--- config.mk ---
export PLATFORM = asap7
export DESIGN_NAME = fp_mul_arbiter
export DESIGN_NICKNAME = d
export VERILOG_FILES = /design/src/rtl/fp_mul_arbiter.sv
export SDC_FILE = /design/constraint.sdc
export NUM_CORES = 1
export LEC_CHECK = 0
export BUFFER_PORTS_ARGS = -buffer_cell BUFx4_ASAP7_75t_R
export CAP_MARGIN = 0
export CORE_MARGIN = 1.2
export CORE_UTILIZATION = 52
export CORNER = BC
export CTS_BUF_LIST = BUFx4_ASAP7_75t_R BUFx8_ASAP7_75t_R
export DETAILED_ROUTE_END_ITERATION = 8
export HOLD_SLACK_MARGIN = 6.0
export PLACE_DENSITY_LB_ADDON = 0.05
export SETUP_SLACK_MARGIN = 10.0
export SLEW_MARGIN = 20
export SYNTH_ARGS = -nofsm -noshare
export SYNTH_HDL_FRONTEND = slang
export SYNTH_SLANG_ARGS = --single-unit
--- constraint.sdc ---
# times in ps, capacitances in fF
create_clock -name clk -period 1160 [get_ports clk]
set_clock_uncertainty 15 [all_clocks]
set_input_delay 58 -clock clk [delete_from_list [all_inputs] [get_ports clk]]
set_output_delay 58 -clock clk [all_outputs]
set_load 10 [all_outputs]
--- src/rtl/fp_mul_arbiter.sv ---
// fp_mul_arbiter: round-robin sharing of one pipelined FP32 multiplier among NREQ
// requesters. A tag pipeline tracks each issued operand pair so that every product
// is routed back to its owner as a one-cycle pulse.
// Optional feature macro: FP_MUL_ARB_PERF_EN adds perf_busy / perf_stall counters.
module fp_mul_arbiter #(
  parameter int unsigned NREQ    = 6,
  parameter int unsigned IDW     = 3,
  parameter int unsigned MUL_LAT = 5
) (
  input  logic                 clk,
  input  logic                 rst,
  input  logic                 en,
  input  logic                 flush,
  input  logic [NREQ-1:0]      req_valid,
  input  logic [NREQ*32-1:0]   req_a,
  input  logic [NREQ*32-1:0]   req_b,
  output logic [NREQ-1:0]      req_ready,
  output logic [31:0]          mul_a,
  output logic [31:0]          mul_b,
  input  logic [31:0]          mul_c,
  output logic [NREQ-1:0]      rsp_valid,
  output logic [31:0]          rsp_data,
  output logic [IDW-1:0]       rsp_id
`ifdef FP_MUL_ARB_PERF_EN
  ,
  output logic [31:0]          perf_busy,
  output logic [31:0]          perf_stall
`endif
);

  // One tag stage per multiplier edge plus the stage that lines up with mul_c.
  localparam int unsigned DEPTH = MUL_LAT + 1;
  localparam int unsigned DW    = 32;

  logic [IDW-1:0]            ptr;
  logic [IDW-1:0]            gnt_idx;
  logic                      gnt_found;
  logic                      hs;
  int unsigned               cand;
  logic [DW-1:0]             sel_a;
  logic [DW-1:0]             sel_b;
  logic [DEPTH-1:0]          tag_vld;
  logic [DEPTH-1:0][IDW-1:0] tag_id;

  // Round-robin search starting just after the last granted index.
  always_comb begin
    gnt_found = 1'b0;
    gnt_idx   = ptr;
    cand      = 0;
    for (int unsigned k = 1; k <= NREQ; k++) begin
      cand = (32'(ptr) + k) % NREQ;
      if (!gnt_found && req_valid[cand]) begin
        gnt_found = 1'b1;
        gnt_idx   = IDW'(cand);
      end
    end
    req_ready = '0;
    if (!rst && en && !flush && gnt_found) begin
      req_ready = NREQ'(1) << gnt_idx;
    end
    hs = |(req_valid & req_ready);
  end

  // Operand mux for the granted requester.
  always_comb begin
    sel_a = '0;
    sel_b = '0;
    for (int unsigned i = 0; i < NREQ; i++) begin
      if (gnt_idx == IDW'(i)) begin
        sel_a = req_a[DW*i +: DW];
        sel_b = req_b[DW*i +: DW];
      end
    end
  end

  // Operand issue register and round-robin pointer; both move only on a handshake.
  always_ff @(posedge clk or posedge rst) begin
    if (rst) begin
      mul_a <= '0;
      mul_b <= '0;
      ptr   <= IDW'(NREQ - 1);
    end else if (hs) begin
      mul_a <= sel_a;
      mul_b <= sel_b;
      ptr   <= gnt_idx;
    end
  end

  // Tag pipeline: bubbles enter when nothing is issued; flush kills every tag.
  always_ff @(posedge clk or posedge rst) begin
    if (rst) begin
      tag_vld <= '0;
      tag_id  <= '0;
    end else begin
      tag_id <= {tag_id[DEPTH-2:0], gnt_idx};
      if (flush) begin
        tag_vld <= '0;
      end else begin
        tag_vld <= {tag_vld[DEPTH-2:0], hs};
      end
    end
  end

  // Return path: capture the product whose tag reaches the last stage.
  always_ff @(posedge clk or posedge rst) begin
    if (rst) begin
      rsp_valid <= '0;
      rsp_data  <= '0;
      rsp_id    <= '0;
    end else begin
      rsp_valid <= '0;
      if (!flush && tag_vld[DEPTH-1]) begin
        rsp_valid <= NREQ'(1) << tag_id[DEPTH-1];
        rsp_data  <= mul_c;
        rsp_id    <= tag_id[DEPTH-1];
      end
    end
  end

`ifdef FP_MUL_ARB_PERF_EN
  logic stall_c;

  // A cycle stalls when grants are enabled but some valid request is not granted.
  always_comb begin
    stall_c = en && (|(req_valid & ~req_ready));
  end

  // Saturating activity counters; flush does not touch them.
  always_ff @(posedge clk or posedge rst) begin
    if (rst) begin
      perf_busy  <= '0;
      perf_stall <= '0;
    end else begin
      if (hs && (perf_busy != 32'hFFFF_FFFF)) begin
        perf_busy <= perf_busy + 32'd1;
      end
      if (stall_c && (perf_stall != 32'hFFFF_FFFF)) begin
        perf_stall <= perf_stall + 32'd1;
      end
    end
  end
`endif

endmodule

Word-level counts from Yosys, hierarchy flattened
Index checks and enable logic that the tools add are counted.
- bits in registers: 132
- logic and storage cells: 96
- $add $sub $neg: 6
- div/mod/pow operators: 6
- order comparisons: 6
- eq/ne operators: 5
- shift operators: 2
- muxes and demuxes: 39
- bitwise operators: 1
- reductions and logical operators: 18
- operators by type and width (operator ; count):
    32-bit 2-to-1 mux ; 12
    32-bit by 4-bit < comparator with 1-bit output (second input constant) ; 6
    32-bit by 3-bit modulo with 32-bit output (second input constant) ; 6
    1-bit binary-select mux with 3-bit select ; 6
    3-bit 2-to-1 mux ; 6
    6-bit 2-to-1 mux ; 3
    3-bit by 3-bit adder with 4-bit output (second input constant) ; 3
    1-bit 2-to-1 mux ; 12
    1-bit by 3-bit left shift with 6-bit output (first input constant) ; 2
    1-bit logical AND ; 9
    3-bit by 2-bit adder with 4-bit output (second input constant) ; 2
    1-bit logical NOT ; 7
    6-bit AND ; 1
    3-bit by 2-bit == test with 1-bit output (second input constant) ; 2
    3-bit == test (second input constant) ; 2
    6-bit OR reduction ; 1
    3-bit by 1-bit adder with 4-bit output (second input constant) ; 1
    3-bit by 1-bit == test with 1-bit output (second input constant) ; 1
    3-bit logical NOT ; 1

Logic depth before layout (Yosys ltp)
- depth in word-level cells: 27
- depth in mapped cells: 16
- gate-level depth less buffers: 12

Worst setup path before layout
Ideal clock, no wire load.
- path kind: register to output
- start: reg ptr[1]
- end: out req_ready[4]
- arrival: 344.4 ps
- data required time: 1087.0 ps
- path slack: 742.6 ps
- cell stages (with the launch flop): 15
- buffers on the path: 4
- cell sequence: DFFASRHQNx1 > BUFx3 > AND2x2 > OA221x2 > AO221x2 > AO211x2 > AO221x1 > AO22x1 > AO32x1 > BUFx3 > INVx2 > OA211x2 > BUFx4f > BUFx3 > AND3x1
- cells in the longest elaborated chain, start to end: 22
- RTL lines (element ; line ; source):
    start: declaration ; 35 ; logic [IDW-1:0] ptr;
    start signal: assignment ; 81 ; ptr <= IDW'(NREQ - 1);
    start signal: assignment ; 85 ; ptr <= gnt_idx;
    3-bit by 1-bit adder with 4-bit output ; 51 ; cand = (32'(ptr) + k) % NREQ;
    32-bit by 3-bit modulo with 32-bit output ; 51 ;
    1-bit binary-select mux with 3-bit select ; 52 ; if (!gnt_found && req_valid[cand]) begin
    1-bit 2-to-1 mux (not written as such) ; 52 ;
    1-bit 2-to-1 mux ; 52 ;
    1-bit logical NOT ; 52 ;
    1-bit logical AND ; 52 ;
    1-bit 2-to-1 mux ; 52 ;
    [... 6 more ...] ; - ;
    1-bit logical NOT ; 52 ;
    1-bit logical AND ; 52 ;
    1-bit 2-to-1 mux ; 52 ;
    1-bit logical NOT ; 52 ;
    1-bit logical AND ; 52 ;
    3-bit 2-to-1 mux or 1-bit 2-to-1 mux (tied branches) ; 52 ;
    1-bit by 3-bit left shift with 6-bit output or 1-bit logical AND (tied branches) ; 59, 58 ;
    6-bit 2-to-1 mux (*) ; 58 ; if (!rst && en && !flush && gnt_found) begin
    end: declaration ; 17 ; output logic [NREQ-1:0] req_ready,
Mark *: on every way between the ends. The rest lies on a longest branch, timed or not. The select of a mux whose other input is x is not followed.

Worst setup path after layout
- start: reg ptr[0]
- end: out req_ready[5]
Same word-level chain as after synthesis.

==> flow_summary_export.csv <==
group,metric,value,unit
global_route,grt_max_degree,75,
routing,vias_per_cell,7.88,
cts,cts_tree,"done",
yosys,yosysSeqAreaShare,0.383,
job,drv_cap,0,
critical_path,regToRegEndpoint,"mul_b[15]",
floorplan,initial_core_util,0.529,
cells_and_area,antenna_cells,0,
sta,final_max_slew_viol_count,0,
yosys,synth.distinct_cells,46,
global_route,grt_first_pass_wirelength,7310,um
critical_path,r2r_start,"ptr[0]",
sta,fmax,1.47,GHz
cells_and_area,drive_gt1_frac,0.554,
floorplan,core_area,247,sq um
routing,drc_errors,0,
critical_path,rr_worst_depth,12,
yosys,syn_avg_cell_area,0.143,sq um
placed_design,port_buffers,536,
sta,setup-tns-final,0,ps
floorplan,fp.dieH,18.2,um
cts,cts-root-buf,"BUFx4",
worst_hold_path,hp-class,"in -> async",
cts,insertion_delay,60,ps
sta,worst_pin_slew,254,ps
cts,path_clk_slew,15,ps
critical_path,crit_type,"reg -> out",
sta,hold_viol,0,
cells_and_area,fillers,1253,
routing,wire_per_inst,2.97,um
cts,cts_setup_buffers,0,
floorplan,die_width,18.2,um
sta,finalCritPeriodShare,0.585,
yosys,ys.flop_type,"DFFASRHQNx1",
routing,vias,13300,
yosys,synth_cells,912,
yosys,async_flop_share,1.00,
global_route,first_global_vias,12300,
routing,ant_nets,0,
global_route,track_usage,0.175,
sta,min_period,678,ps
routing,drt-initial-drc-count,428,
cts,clockBufferDepth,2,
critical_path,crit_required,1087,ps
critical_path,cp-start-kind,"flop",
routing,drtPass1Iterations,6,
placed_design,dp_hpwl,3880,um
cells_and_area,syn_to_final_growth,50.7,%
floorplan,io_pins,537,
yosys,yosys_warnings,1,
cells_and_area,layout.nets,1980,
placed_design,gp_congestion,0.635,
sta,setup_violations,0,
global_route,grt-ovfl-total,0,
yosys,yosys_register_bits,132,
sta,rsz0062_at_grt,"false",
sta,max_slew_margin,0.207,
cts,numClockSinks,132,
cts,htree_levels,4,
floorplan,rows,58,
outcome,status,"complete, no violations",
critical_path,r2r_setup_slack,548,ps
routing,routed_wl,5000,um
yosys,synth_area,131,sq um
floorplan,dieArea,333,sq um
critical_path,worst-path-max-fanout,34,
critical_path,cp-end-kind,"primary output",
cts,cts_buffers,17,
critical_path,cp.arrival,605,ps
-- placed cells by master (no fill, tap or decap), types with 5 or more instances in the layout --
cell type       n
AOI221x1       17
DFFASRHQNx1   132
BUFx4         537
AND3x1         19
AND2x2         73
AO221x1        51
OR2x2           7
INVx5           5
CKINVDCx5p33    6
BUFx2          31
AO32x1         27
OA211x2        26
INVx1         134
AOI22x1        20
OR3x1          50
AO222x2        41
BUFx8          16
AO21x1         35
OA21x2         47
AO22x1          5
NOR2x1         10
OA31x2         15
TIEHIx1       132
OA22x2         36
AOI21x1        22
AND4x1          6
NAND2x1        28
-- stage by stage --
step | cells | util | setup slack, ps | hold WS [ps] | cell area [sq um]
after floorplan | 1043 | - | 742 | 15.8 | 136
after global placement | 1620 | 0.762 | 560 | 16.0 | 188
after detailed placement | 1620 | 0.762 | 553 | 16.3 | 188
after CTS | 1682 | 0.796 | 488 | 6.22 | 197
after global routing | 1683 | 0.797 | 466 | 12.1 | 197
final | 1683 | 0.797 | 482 | 7.42 | 197
-- Yosys cell counts (3+ instances only) --
library cell	number	area, sq um
OR2x2	7	0.612
NAND2x1	28	2.45
OA211x2	26	3.03
AND2x2	73	6.39
DFFASRHQNx1	132	50.0
OA22x2	36	5.25
AOI22x1	20	2.92
AO21x1	36	3.15
AND3x1	19	1.66
BUFx2	60	4.37
AOI221x1	17	3.47
AND4x1	6	0.612
INVx1	135	5.90
BUFx3	10	0.875
BUFx6f	6	0.875
NOR2x1	10	0.875
AO221x1	51	7.44
AOI211x1	3	0.525
AO211x2	3	0.700
OA21x2	47	4.80
OA31x2	15	3.28
AO22x1	5	0.656
INVx2	3	0.175
AO222x2	41	7.17
AO32x1	27	3.15
OR3x1	50	4.37
AOI21x1	22	2.57
-- worst max path at each step --
stage | start | endpoint | cells past startpoint
finish | ptr[0] | req_ready[5] | 11
global route | ptr[0] | req_ready[5] | 11
CTS | ptr[0] | req_ready[5] | 11
detailed placement | ptr[0] | req_ready[5] | 11
global placement | ptr[0] | req_ready[5] | 11
floorplan | rst | ptr[0] | 1
-- worst max-delay path, stage by stage (launching register included) --
cell	delay [ps]
DFFASRHQNx1	85
INVx2	32
AO21x1	30
AND3x1	28
AOI21x1	20
NAND2x1	27
AO211x2	24
AO32x1	88
INVx2	58
OA211x2	83
AND3x1	25
BUFx4	25
-- flip-flops by register name (all words and copies together), names as in the netlist --
register	count
rsp_valid	6
rsp_id	3
ptr	3
tag_id	18
rsp_data	32
mul_b	32
mul_a	32
tag_vld	6
-- logic make-up after synthesis --
family | count (synthesis) | share of synthesized area
AO/OA/AOI/OAI | 355 | 0.376
buffers and inverters | 218 | 0.0968
other | 1 | 0.000335
flip-flops | 132 | 0.383
adder cells (fa/ha/maj) | 1 | 0.00101
AND/OR/NAND/NOR | 204 | 0.141
XOR/XNOR | 1 | 0.00134
-- layer usage --
metal	global-route usage	vias up	wire length, um
M1	-	4552	-
M2	0.364	6761	1400
M3	0.307	1558	2110
M4	0.106	385	1010
M5	0.0995	8	472
M6	0	4	5
M7	0	-	2
-- area by class of cell --
class                           instances  area [sq um]  share of cell area
Timing Repair Buffer                  571          57.3               0.291
Inverter                              139          6.20              0.0315
Tie cell                              132          5.77              0.0293
Sequential cell                       132          50.0               0.254
Multi-Input combinational cell        561          67.8               0.345
Tap cell                              116          3.38              0.0172
Clock buffer                           17          2.90              0.0147
Clock inverter                         15          3.31              0.0168
-- what timing repair did --
item                       in CTS  in global routing
setup endpoints to repair       0                  0
resized for setup               0                  0
hold endpoints to repair       15                  1
hold buffers                   30                  1
Power is left out: the tool's default activity adds up to more than one toggle a clock period on the data nets, which glitch-free logic cannot reach.
